$ cat config.mk
export PLATFORM = asap7
export DESIGN_NAME = lif_neuron_scheduler
export DESIGN_NICKNAME = d
export VERILOG_FILES = /design/src/rtl/lif_pkg.sv /design/src/rtl/mem_potential_acc.sv /design/src/rtl/lif_neuron_scheduler.sv
export SDC_FILE = /design/constraint.sdc
export NUM_CORES = 1
export LEC_CHECK = 0
export BUFFER_PORTS_ARGS = -buffer_cell BUFx4_ASAP7_75t_R
export CAP_MARGIN = 20
export CELL_PAD_IN_SITES_DETAIL_PLACEMENT = 1
export CELL_PAD_IN_SITES_GLOBAL_PLACEMENT = 2
export CORE_UTILIZATION = 38
export CORNER = BC
export CTS_BUF_LIST = BUFx4_ASAP7_75t_R
export DETAILED_ROUTE_END_ITERATION = 12
export GPL_TIMING_DRIVEN = 0
export PLACE_DENSITY = 0.91
export RECOVER_POWER = 25
export SKIP_LAST_GASP = 1
export SLEW_MARGIN = 20
export SYNTH_ARGS = -nofsm -noshare
export SYNTH_HDL_FRONTEND = slang
export SYNTH_SLANG_ARGS = --single-unit
$ cat constraint.sdc
# times in ps, capacitances in fF
create_clock -name clk -period 730 [get_ports clk]
set_input_delay 36.5 -clock clk [delete_from_list [all_inputs] [get_ports clk]]
set_output_delay 36.5 -clock clk [all_outputs]
set_load 5 [all_outputs]
$ cat src/rtl/lif_pkg.sv
// Shared definitions for the LIF neuron scheduler: FSM state encoding and
// width helpers for the membrane potential and the neuron index.
package lif_pkg;

  typedef enum logic [1:0] {
    ST_IDLE = 2'd0,
    ST_RUN  = 2'd1,
    ST_DONE = 2'd2
  } lif_state_e;

  localparam int DEF_N_NEURONS = 4;
  localparam int DEF_N_STAGE   = 6;

  // Two guard bits above N_STAGE so leak plus input plus reset fits in one word.
  function automatic int pot_width(input int n_stage);
    return n_stage + 2;
  endfunction

  function automatic int idx_width(input int n_neurons);
    return (n_neurons > 1) ? $clog2(n_neurons) : 1;
  endfunction

endpackage

$ cat src/rtl/mem_potential_acc.sv
// Membrane potential storage plus the shared leak/integrate/reset datapath.
// One neuron is updated per write; fire_o is the spike decision for the new value.
module mem_potential_acc import lif_pkg::*; #(
  parameter int N_NEURONS = DEF_N_NEURONS,
  parameter int W         = pot_width(DEF_N_STAGE),
  parameter int IW        = idx_width(DEF_N_NEURONS)
) (
  input  logic                   clk,
  input  logic                   rst_n,
  input  logic                   clr_i,
  input  logic                   wr_en_i,
  input  logic [IW-1:0]          idx_i,
  input  logic signed [W-1:0]    sum_wx_i,
  input  logic [W-1:0]           threshold_i,
  input  logic [2:0]             beta_shift_i,
  input  logic                   spike_prev_i,
  output logic                   fire_o,
  output logic [N_NEURONS*W-1:0] u_o
);

  logic [W-1:0]        u_q [N_NEURONS];
  logic signed [W-1:0] u_cur;
  logic signed [W-1:0] acc;
  logic signed [W-1:0] u_new;

  // Leak by arithmetic shift, integrate, then subtract-reset if the neuron
  // fired last timestep; everything wraps modulo 2^W.
  always_comb begin
    u_cur  = u_q[idx_i];
    acc    = (u_cur >>> beta_shift_i) + sum_wx_i;
    u_new  = spike_prev_i ? (acc - $signed(threshold_i)) : acc;
    fire_o = !u_new[W-1] && ($unsigned(u_new) >= threshold_i);
  end

  always_ff @(posedge clk or negedge rst_n) begin
    if (!rst_n) begin
      for (int i = 0; i < N_NEURONS; i++) u_q[i] <= '0;
    end else if (clr_i) begin
      for (int i = 0; i < N_NEURONS; i++) u_q[i] <= '0;
    end else if (wr_en_i) begin
      u_q[idx_i] <= u_new;
    end
  end

  for (genvar g = 0; g < N_NEURONS; g++) begin : g_u_out
    assign u_o[g*W +: W] = u_q[g];
  end

endmodule

$ cat src/rtl/lif_neuron_scheduler.sv
// Time-multiplexed leaky integrate-and-fire layer: one start runs a timestep
// that fetches sum_wx for each neuron in index order and updates its potential.
module lif_neuron_scheduler import lif_pkg::*; #(
  parameter int N_NEURONS = DEF_N_NEURONS,
  parameter int N_STAGE   = DEF_N_STAGE
) (
  input  logic                                clk,
  input  logic                                rst_n,
  input  logic                                start,
  input  logic                                clr_state,
  input  logic [N_STAGE+1:0]                  threshold,
  input  logic [2:0]                          beta_shift,
  output logic                                sum_req,
  output logic [idx_width(N_NEURONS)-1:0]     neuron_idx,
  input  logic signed [N_STAGE+1:0]           sum_wx,
  input  logic                                sum_valid,
  output logic [N_NEURONS-1:0]                spikes,
  output logic                                busy,
  output logic                                done,
  output logic [1:0]                          dbg_state_o,
  output logic [N_NEURONS*(N_STAGE+2)-1:0]    dbg_u_o
);

  localparam int W  = pot_width(N_STAGE);
  localparam int IW = idx_width(N_NEURONS);

  lif_state_e           state_q, state_d;
  logic [IW-1:0]        idx_q, idx_d;
  logic [N_NEURONS-1:0] spikes_q, spikes_d;
  logic [N_NEURONS-1:0] pend_q, pend_d;
  logic                 xfer;
  logic                 last;
  logic                 fire;
  logic                 clr;

  // Handshake: sum_req is high for the whole RUN state and never depends on
  // sum_valid; a transfer happens on any edge where sum_req && sum_valid, and
  // neuron_idx/sum_wx must pair up on that same edge.
  assign xfer = (state_q == ST_RUN) && sum_valid;
  assign last = (idx_q == IW'(N_NEURONS - 1));
  assign clr  = (state_q == ST_IDLE) && clr_state;

  always_comb begin
    state_d  = state_q;
    idx_d    = idx_q;
    pend_d   = pend_q;
    spikes_d = spikes_q;
    case (state_q)
      ST_IDLE: begin
        if (clr_state) begin
          pend_d   = '0;
          spikes_d = '0;
        end else if (start) begin
          state_d = ST_RUN;
          idx_d   = '0;
        end
      end
      ST_RUN: begin
        if (sum_valid) begin
          pend_d[idx_q] = fire;
          if (last) begin
            // Publish the whole vector at once so spikes stays stable during RUN.
            spikes_d = pend_d;
            idx_d    = '0;
            state_d  = ST_DONE;
          end else begin
            idx_d = idx_q + IW'(1);
          end
        end
      end
      ST_DONE: state_d = ST_IDLE;
      default: state_d = ST_IDLE;
    endcase
  end

  always_ff @(posedge clk or negedge rst_n) begin
    if (!rst_n) begin
      state_q  <= ST_IDLE;
      idx_q    <= '0;
      spikes_q <= '0;
      pend_q   <= '0;
    end else begin
      state_q  <= state_d;
      idx_q    <= idx_d;
      spikes_q <= spikes_d;
      pend_q   <= pend_d;
    end
  end

  mem_potential_acc #(
    .N_NEURONS (N_NEURONS),
    .W         (W),
    .IW        (IW)
  ) u_mem (
    .clk          (clk),
    .rst_n        (rst_n),
    .clr_i        (clr),
    .wr_en_i      (xfer),
    .idx_i        (idx_q),
    .sum_wx_i     (sum_wx),
    .threshold_i  (threshold),
    .beta_shift_i (beta_shift),
    .spike_prev_i (spikes_q[idx_q]),
    .fire_o       (fire),
    .u_o          (dbg_u_o)
  );

  assign sum_req     = (state_q == ST_RUN);
  assign busy        = (state_q != ST_IDLE);
  assign done        = (state_q == ST_DONE);
  assign neuron_idx  = idx_q;
  assign spikes      = spikes_q;
  assign dbg_state_o = state_q;

endmodule

==> flow_metrics.tcl, run 1 <==
set metrics [dict create \
    outcome "finished clean" \
    crit_start "neuron_idx[0]$_DFFE_PN0P_" \
    peakVddDrop_v 0.002977 \
    power.density_nw_per_um2 15140 \
    dieArea_um2 210.4 \
    criticalPathCategory "flop to flop" \
    die-width_um 14.51 \
    synth_top_area_share_pct 27.43 \
    boundaryPins 67 \
    ant_nets 0 \
    cts_max_level 2 \
    yosysTopAreaCell "DFFASRHQNx1" \
    r2r-end "pend_q[2]$_DFFE_PN0P_" \
    p_leak_nw 42.08 \
    drtIter0Drc 123 \
    cap_violations 0 \
    syn_area_um2 59.43 \
    routabilityCongestion 0.5887 \
    firstDrtPassIters 4 \
    ys_seq_area_share_pct 27.43 \
    fp.coreArea_um2 154.9 \
    cts_tree "done" \
    cts_buffers 5 \
    dp_hpwl_um 1308 \
    ctsLongestPathBuffers 2 \
    rsz0062_at_grt "false" \
    yosysMostFrequentCell "INVx1" \
    synth_area_leaders "DFFASRHQNx1, NAND2x1, AO21x1, INVx1, OR3x1" \
    layout_setup_ws_ps 136.8 \
    synth_warnings 1 \
    syn_avg_cell_area_um2 0.1246 \
    n_antenna_cell 0 \
    finalPower_mw 1.079 \
    vias 5016 \
    min-delay-start "sum_valid" \
    r2r_slack_ps 137 \
    placed_area_um2 70.58 \
    wl_um 1621 \
    postCtsResizedCells 0 \
    synth_seq_cells 43 \
    grt_usage_pct 9.220 \
    nNetsFinal 619 \
    hold_viol 0 \
    drc 0 \
    grt_max_degree 44 \
    post-place-ws_ps 141.1 \
    first_global_vias 4694 \
    max_clock_freq_mhz 1686 \
    numPortBuffers 65 \
    drive_gt1_share_pct 39.36 \
    holdPathEnd "dbg_state_o[0]$_DFFE_PN0P_" \
    setup_viol 0 \
    grt_overflow 0 \
    finClkSkew_ps 3.735 \
    startpoint_type "flop" \
    path_clk_slew_ps 21 \
    postCtsHoldBufs 0 \
    clk_latency_ps 44 \
    hold_class "primary input to flop" \
    cp.arrival_ps 635 \
    synthFlopType "DFFASRHQNx1" \
    grt_pass1_wl_um 2464 \
    cts_num_sinks 43 \
    synth_common_cells "INVx1, DFFASRHQNx1, NAND2x1, AO21x1, OR3x1" \
    whs_path_depth 3 \
    synthDistinctLibCells 50 \
    syn_inst 477 \
    tns_ps 0 \
    fin_area_um2 71.27 \
    vias_per_cell 7.333 \
    ff2ff_path_depth 23 \
    synthArstFlopShare_pct 100.0 \
    post-route-min-period_ps 593.2 \
    start_util_pct 38.36 \
    syn_to_final_growth_pct 19.92 \
    die_h_um 14.51 \
    cts_setup_buffers 0 \
    post-route-period-util_pct 81.26 \
    r2r_start "neuron_idx[0]$_DFFE_PN0P_" \
    maxSlewViolCount 0 \
    wl_per_cell_um 2.370 \
    cts-root-buf "BUFx4" \
    crit_required_ps 772 \
    max_slew_margin_pct 53.89 \
    worst_pin_slew_ps 147.6 \
    std_cell_rows 46 \
    worstSetupEndpointType "flop" \
    critPathMaxFanout 10 \
]
-- routing by layer --
layer / share of wire [%] / vias to the layer above / global-route usage, % / wire [um]
M1: - / 1838 / - / -
M6: 0 / 0 / 0 / 0
M4: 7.6 / 47 / 1.641 / 124
M7: 0 / - / 0 / 0
M5: 2.2 / 0 / 1.554 / 35
M3: 52 / 288 / 19.94 / 835
M2: 39 / 2843 / 21.18 / 626
-- registers in the layout (all words and copies together) (netlist names) --
signal and count:
dbg_state_o 2, u_mem.u_o 32, pend_q 3, neuron_idx 2, spikes 4
-- cell usage in the layout (no fill, tap or decap), types with 6 or more instances in the layout --
| cell type | instances |
|---|---|
| OAI21x1 | 17 |
| TIEHIx1 | 43 |
| BUFx6f | 6 |
| AND3x1 | 21 |
| BUFx4 | 69 |
| OR3x1 | 31 |
| AND2x2 | 26 |
| DFFASRHQNx1 | 43 |
| NOR2x1 | 9 |
| AO21x1 | 34 |
| OA211x2 | 22 |
| AO32x1 | 7 |
| OR2x2 | 7 |
| AND4x1 | 10 |
| NAND2x1 | 37 |
| OA21x2 | 25 |
| BUFx2 | 18 |
| MAJx2 | 11 |
| XNOR2x2 | 14 |
| INVx1 | 65 |
| AOI21x1 | 6 |
-- cell families after synthesis --
| group | Yosys count | share of synthesized area, % |
|---|---|---|
| AOI/OAI and AO/OA | 137 | 26.35 |
| xor gates and xnor gates | 21 | 5.765 |
| buffers and inverters | 96 | 10.16 |
| DFF | 43 | 27.43 |
| and+or+nand+nor | 164 | 26.42 |
| adders and majority gates | 15 | 3.803 |
| other | 1 | 0.07360 |
-- worst max path at each step --
stage / end / slack, ps / cells past startpoint
5_1_grt: pend_q[2]$_DFFE_PN0P_ / 118 / 23
2_1_floorplan: pend_q[2]$_DFFE_PN0P_ / 185 / 23
4_1_cts: pend_q[2]$_DFFE_PN0P_ / 138 / 23
3_5_place_dp: pend_q[2]$_DFFE_PN0P_ / 141 / 23
3_3_place_gp: pend_q[2]$_DFFE_PN0P_ / 147 / 23
6_report: pend_q[2]$_DFFE_PN0P_ / 137 / 23
-- power breakdown --
group          switching (mW)  total (mW)  internal [mW]
sequential             0.0242       0.146          0.121
clock                  0.0310      0.0493         0.0183
combinational           0.473       0.884          0.411
total                   0.529        1.08          0.550
-- cell type report --
cell class              count  area (um2)
inverters                  66       2.931
plain buffers              30       3.106
clock inverters             3      0.2041
well taps                  92       2.683
multi-input cells         337       37.05
flip-flops and latches     43       16.30
fillers                  1066       83.66
tie cells                  43       1.881
clock buffers               5      0.5103
repair buffers             65       6.605
-- through the flow --
step | hold slack [ps] | cells | utilization (%)
5_1_grt | 16.77 | 684 | 46.00
4_1_cts | 6.530 | 684 | 46.02
3_5_place_dp | 39.54 | 676 | 45.56
2_1_floorplan | 19.60 | 519 | -
3_3_place_gp | 39.02 | 676 | 45.56
6_report | 16.95 | 684 | 46.00
-- worst max-delay path: stages (launching register included) --
cell and delay (ps):
DFFASRHQNx1 55, BUFx12f 20, NAND2x1 11, OA211x2 32, OR3x2 32, AO32x1 24, OR3x1 26, INVx1 13
FAx1 44, INVx1 17, FAx1 20, INVx1 12, FAx1 40, INVx1 18, FAx1 42, NAND2x1 16
AND5x2 36, MAJx2 26, AOI21x1 7, OR4x1 23, AND3x1 13, MAJx2 21, AND4x1 14, AO32x2 26
(Power assumes the default switching activity.)
==> run 2, diff against run 1 <==
--- a/config.mk
+++ b/config.mk
@@ -5,6 +5,7 @@
 export SDC_FILE = /design/constraint.sdc
 export NUM_CORES = 1
 export LEC_CHECK = 0
+export ABC_AREA = 1
 export BUFFER_PORTS_ARGS = -buffer_cell BUFx4_ASAP7_75t_R
 export CAP_MARGIN = 20
 export CELL_PAD_IN_SITES_DETAIL_PLACEMENT = 1
==> constraint.sdc (replaced) <==
# times in ps, capacitances in fF
create_clock -name clk -period 592 [get_ports clk]
set_input_delay 29.6 -clock clk [delete_from_list [all_inputs] [get_ports clk]]
set_output_delay 29.6 -clock clk [all_outputs]
set_load 5 [all_outputs]
==> flow_metrics.tcl, run 2 <==
set metrics [dict create \
    first_global_vias 5064 \
    layout_setup_ws_ps 36.18 \
    clk_latency_ps 43 \
    yosysTopAreaCell "DFFASRHQNx1" \
    firstDrtPassIters 4 \
    synth_warnings 1 \
    worst_pin_slew_ps 151.3 \
    drive_gt1_share_pct 23.80 \
    grt_pass1_wl_um 2611 \
    routabilityCongestion 0.5970 \
    rsz0062_at_grt "false" \
    ant_nets 0 \
    max_slew_margin_pct 52.73 \
    finClkSkew_ps 2.999 \
    grt_usage_pct 9.008 \
    vias 5184 \
    synthDistinctLibCells 34 \
    cap_violations 0 \
    path_common_cell "AOI21x1" \
    critPathSlowestCell "FAx1" \
    start_util_pct 38.62 \
    critPathMaxStageDelay_ps 54 \
    ff2ff_path_depth 28 \
    cts_max_level 2 \
    yosysMostFrequentCell "INVx1" \
    numPortBuffers 64 \
    synth_seq_cells 44 \
    final_cell_mix "INVx1, AOI21x1, BUFx4" \
    wl_per_cell_um 2.176 \
    worstSetupEndpointType "flop" \
    tns_ps 0 \
    p_leak_nw 41.71 \
    hold_viol 0 \
    maxSlewViolCount 0 \
    cts_num_sinks 44 \
    ys_seq_area_share_pct 25.61 \
    largest_reg_flops 32 \
    syn_to_final_growth_pct 18.33 \
    syn_avg_cell_area_um2 0.1188 \
    r2r-end "spikes[0]$_DFFE_PN0P_" \
    cts_tree "done" \
    grt_overflow 0 \
    critPathMaxFanout 10 \
    setup_viol 0 \
    n_antenna_cell 0 \
    cts_setup_buffers 0 \
    die-width_um 15.09 \
    peakVddDrop_v 0.002953 \
    std_cell_rows 48 \
    max_clock_freq_mhz 1799 \
    synthFlopType "DFFASRHQNx1" \
    grt_max_degree 45 \
    syn_inst 548 \
    wl_um 1654 \
    post-route-min-period_ps 555.8 \
    cts-root-buf "BUFx4" \
    die_h_um 15.09 \
    post-route-period-util_pct 93.89 \
    syn_area_um2 65.13 \
    drtIter0Drc 110 \
    ctsLongestPathBuffers 2 \
    r2r_slack_ps 36 \
    post-place-ws_ps 44.59 \
    nNetsFinal 691 \
    drc 0 \
    dp_hpwl_um 1367 \
    final_common_cell "INVx1" \
    criticalPathCategory "flop to flop" \
    min-delay-start "sum_valid" \
    vias_per_cell 6.821 \
    holdPathEnd "dbg_state_o[1]$_DFFE_PN0P_" \
    startpoint_type "flop" \
    cp.arrival_ps 585 \
    placed_area_um2 76.34 \
    path_clk_slew_ps 19 \
    dieArea_um2 227.7 \
    synth_top_area_share_pct 25.61 \
    synth_area_leaders "DFFASRHQNx1, AOI21x1, OAI21x1, NOR2x1, INVx1" \
    hold_class "primary input to flop" \
    whs_path_depth 2 \
    synth_common_cells "INVx1, AOI21x1, OAI21x1, NOR2x1, DFFASRHQNx1" \
    outcome "finished clean" \
    fin_area_um2 77.07 \
    boundaryPins 67 \
    cts_buffers 5 \
    power.density_nw_per_um2 16700 \
    synthArstFlopShare_pct 100.0 \
    crit_required_ps 621 \
    fp.coreArea_um2 168.7 \
    r2r_start "neuron_idx[0]$_DFFE_PN0P_" \
]
==> run 2: area by class of cell <==
class	instances	area (um2)
fill	1193	91.59
multi-input combinational	369	40.87
sequential	44	16.68
timing repair buffer	65	6.576
inverter	113	5.147
tap	96	2.799
buffer	21	2.391
tie	44	1.925
clock buffer	5	0.5103
clock inverter	3	0.1750
==> run 2: report_power, final <==
group	leakage (nW)	total (mW)	internal (mW)	switching (mW)
logic	36.5	1.03	0.379	0.653
clock network	0.478	0.0597	0.0220	0.0377
registers	4.76	0.196	0.162	0.0337
total	41.7	1.29	0.563	0.724
==> run 2: worst max-delay path by stage <==
stage,startpoint,endpoint,slack (ps)
3_5_place_dp,neuron_idx[0]$_DFFE_PN0P_,spikes[0]$_DFFE_PN0P_,45
4_1_cts,neuron_idx[0]$_DFFE_PN0P_,spikes[0]$_DFFE_PN0P_,38
3_3_place_gp,neuron_idx[0]$_DFFE_PN0P_,spikes[0]$_DFFE_PN0P_,49
5_1_grt,neuron_idx[0]$_DFFE_PN0P_,spikes[2]$_DFFE_PN0P_,12
2_1_floorplan,u_mem.u_o[23]$_DFFE_PN0P_,pend_q[0]$_DFFE_PN0P_,85
6_report,neuron_idx[0]$_DFFE_PN0P_,spikes[0]$_DFFE_PN0P_,36
==> run 2: critical path, delay by kind of cell, from the launching register on <==
kind	cells	cell delay [ps]
compound gates	8	98
fa+ha+maj	4	138
buf+inv	6	95
flops	1	44
simple gates	10	159
==> run 2: per-stage QoR <==
| step | power (mW) | utilization, % | hold slack (ps) | std cells |
|---|---|---|---|---|
| detailed placement | 1.231 | 45.26 | 46.99 | 751 |
| global placement | 1.216 | 45.26 | 46.64 | 751 |
| CTS | 1.291 | 45.71 | 3.303 | 760 |
| global route | 1.335 | 45.70 | 2.596 | 760 |
| finish | 1.287 | 45.70 | 4.435 | 760 |
| floorplan | 1.040 | - | 12.70 | 591 |
==> run 2: per-layer routing <==
layer  track usage [%]  part of all wire [%]  vias up  wire length [um]
M1                   -                     -     1964                 -
M2               19.68                    36     2900               595
M3               19.94                    53      266               881
M4               1.723                   7.9       54               131
M5               1.920                   2.8        0                46
M6                   0                     0        0                 0
M7                   0                     0        -                 0
==> run 2: repair_timing <==
action,4_1_cts,5_1_grt
hold buffers,1,0
endpoints found under the setup margin,0,0
resized for setup,0,0
endpoints found under the hold margin,1,0
==> run 2: kinds of logic after synthesis <==
kind of cell	Yosys count	share of synthesized area, %
AO/OA/AOI/OAI	193	34.23
AND/OR/NAND/NOR	161	24.54
buffers and inverters	134	11.57
flip-flops	44	25.61
XOR/XNOR	11	2.731
adder cells (fa/ha/maj)	4	1.254
other	1	0.06716
==> run 3, diff against run 2 <==
--- a/config.mk
+++ b/config.mk
@@ -10,12 +10,12 @@
 export CAP_MARGIN = 20
 export CELL_PAD_IN_SITES_DETAIL_PLACEMENT = 1
 export CELL_PAD_IN_SITES_GLOBAL_PLACEMENT = 2
-export CORE_UTILIZATION = 38
+export CORE_UTILIZATION = 35
 export CORNER = BC
 export CTS_BUF_LIST = BUFx4_ASAP7_75t_R
 export DETAILED_ROUTE_END_ITERATION = 12
 export GPL_TIMING_DRIVEN = 0
-export PLACE_DENSITY = 0.91
+export PLACE_DENSITY = 0.89
 export RECOVER_POWER = 25
 export SKIP_LAST_GASP = 1
 export SLEW_MARGIN = 20
==> constraint.sdc (replaced) <==
# times in ps, capacitances in fF
create_clock -name clk -period 490 [get_ports clk]
set_input_delay 24.5 -clock clk [delete_from_list [all_inputs] [get_ports clk]]
set_output_delay 24.5 -clock clk [all_outputs]
set_load 5 [all_outputs]
==> flow_metrics.tcl, run 3 (synthesis gave the netlist of run 2 again) <==
set metrics [dict create \
    vias_per_cell 6.619 \
    critPathSlowestCell "FAx1" \
    numPortBuffers 64 \
    drtIter0Drc 46 \
    cap_violations 0 \
    worst_pin_slew_ps 150.0 \
    rsz0062_at_grt "true" \
    grt_pass1_wl_um 2725 \
    start_util_pct 35.45 \
    n_antenna_cell 0 \
    p_comb_share_pct 80.9 \
    finalPower_mw 1.657 \
    fin_area_um2 81.65 \
    std_cell_rows 50 \
    wl_m3_um 949 \
    grt_usage_pct 8.733 \
    critPathMaxStageDelay_ps 50 \
    die-width_um 15.64 \
    cts_buffers 5 \
    tns_ps -280.5 \
    fp.coreArea_um2 183.7 \
    p_clk_share_pct 4.6 \
    maxSlewViolCount 0 \
    route.top_layer_used "M5" \
    cp.arrival_ps 556 \
    dp_hpwl_um 1394 \
    final_cell_mix "INVx1, AOI21x1, BUFx4" \
    worstSetupEndpointType "flop" \
    cts_max_level 2 \
    max_clock_freq_mhz 1900 \
    largest_reg_flops 32 \
    die_h_um 15.64 \
    outcome "finished with violations" \
    routabilityCongestion 0.5959 \
    hold_class "primary input to flop" \
    post-route-min-period_ps 526.2 \
    placed_area_um2 76.52 \
    p_leak_nw 46.40 \
    cts_num_sinks 44 \
    ant_nets 0 \
    power.density_nw_per_um2 20290 \
    power.net_switching_uw 901.5 \
    grt_max_degree 45 \
    nNetsFinal 732 \
    p_int_uw 755.5 \
    grt_overflow 0 \
    peakVddDrop_v 0.003674 \
    criticalPathCategory "flop to flop" \
    clk_latency_ps 43 \
    drc 0 \
    critPathMaxFanout 4 \
    finClkSkew_ps 2.995 \
    wl_per_cell_um 2.179 \
    firstDrtPassIters 3 \
    cts_tree "done" \
    wl_um 1754 \
    ctsLongestPathBuffers 2 \
    layout_setup_ws_ps -36.20 \
    ff2ff_path_depth 29 \
    syn_to_final_growth_pct 25.36 \
    startpoint_type "flop" \
    hold_viol 0 \
    final_common_cell "INVx1" \
    crit_required_ps 519 \
    post-route-period-util_pct 107.4 \
    seqPwrFrac_pct 14.4 \
    wirelength_m2_um 641 \
    violations "setup timing" \
    postLayoutCoreUtil_pct 44.44 \
    boundaryPins 67 \
    dieArea_um2 244.6 \
    wl_m4_um 115 \
    cts-root-buf "BUFx4" \
    drive_gt1_share_pct 29.08 \
    path_clk_slew_ps 19 \
    swShare_pct 54.40 \
    setup_viol 8 \
    first_global_vias 5269 \
    max_slew_margin_pct 53.12 \
    vias 5328 \
    path_common_cell "AOI21x1" \
    r2r_slack_ps -36 \
    whs_path_depth 3 \
]
[run 3: area by class of cell]
class | instances | area, um2
Clock inverter | 2 | 0.1312
Buffer | 21 | 2.435
Inverter | 113 | 5.176
Tap cell | 100 | 2.916
Clock buffer | 6 | 0.6124
Timing Repair Buffer | 106 | 10.67
Multi-Input combinational cell | 369 | 41.10
Sequential cell | 44 | 16.68
Tie cell | 44 | 1.925
Fill cell | 1277 | 102.1
[run 3: final timing paths]
check / endpoint / from
setup / recovery: spikes[3]$_DFFE_PN0P_ / neuron_idx[0]$_DFFE_PN0P_
hold / removal: dbg_state_o[0]$_DFFE_PN0P_ / clr_state
setup reg to reg: spikes[3]$_DFFE_PN0P_ / neuron_idx[0]$_DFFE_PN0P_
hold reg to reg: spikes[2]$_DFFE_PN0P_ / spikes[2]$_DFFE_PN0P_
max in group asynchronous: spikes[0]$_DFFE_PN0P_ / rst_n
min in group asynchronous: u_mem.u_o[6]$_DFFE_PN0P_ / rst_n
[run 3: metrics by stage]
step                worst slack (ps)  hold slack, ps  instances
floorplan                     -6.239           7.597        591
detailed placement            -52.87           42.11        755
global route                  -67.09           2.513        805
CTS                           -32.83           3.867        785
global placement              -41.35           41.89        755
finish                        -36.20           4.249        805
[run 3: worst max-delay path: cells and delay by family (launching register included)]
family	cells	cell delay, ps
simple gates	10	139
fa+ha+maj	4	124
buf+inv	7	101
compound gates	8	97
flops	1	45
[run 3: what timing repair did]
item                       CTS  global route
hold buffers                 2             0
setup endpoints to repair   12            12
setup buffers               20            20
pin swaps                   31            44
hold endpoints to repair    45             0
gates resized for setup      4             6
[run 3: power groups by stage]
stage	logic, mW	registers (mW)	clock network, mW
after floorplan	1.02	0.237	0
after global placement	1.23	0.239	0
after detailed placement	1.25	0.242	0
after CTS	1.30	0.238	0.0774
after global routing	1.40	0.242	0.0810
final	1.34	0.239	0.0769
[run 3: layer usage]
| metal | track usage, % | vias to the layer above |
|---|---|---|
| M3 | 19.74 | 218 |
| M4 | 1.546 | 46 |
| M5 | 1.674 | 0 |
| M6 | 0 | 0 |
| M2 | 18.93 | 3018 |
| M1 | - | 2046 |
| M7 | 0 | - |
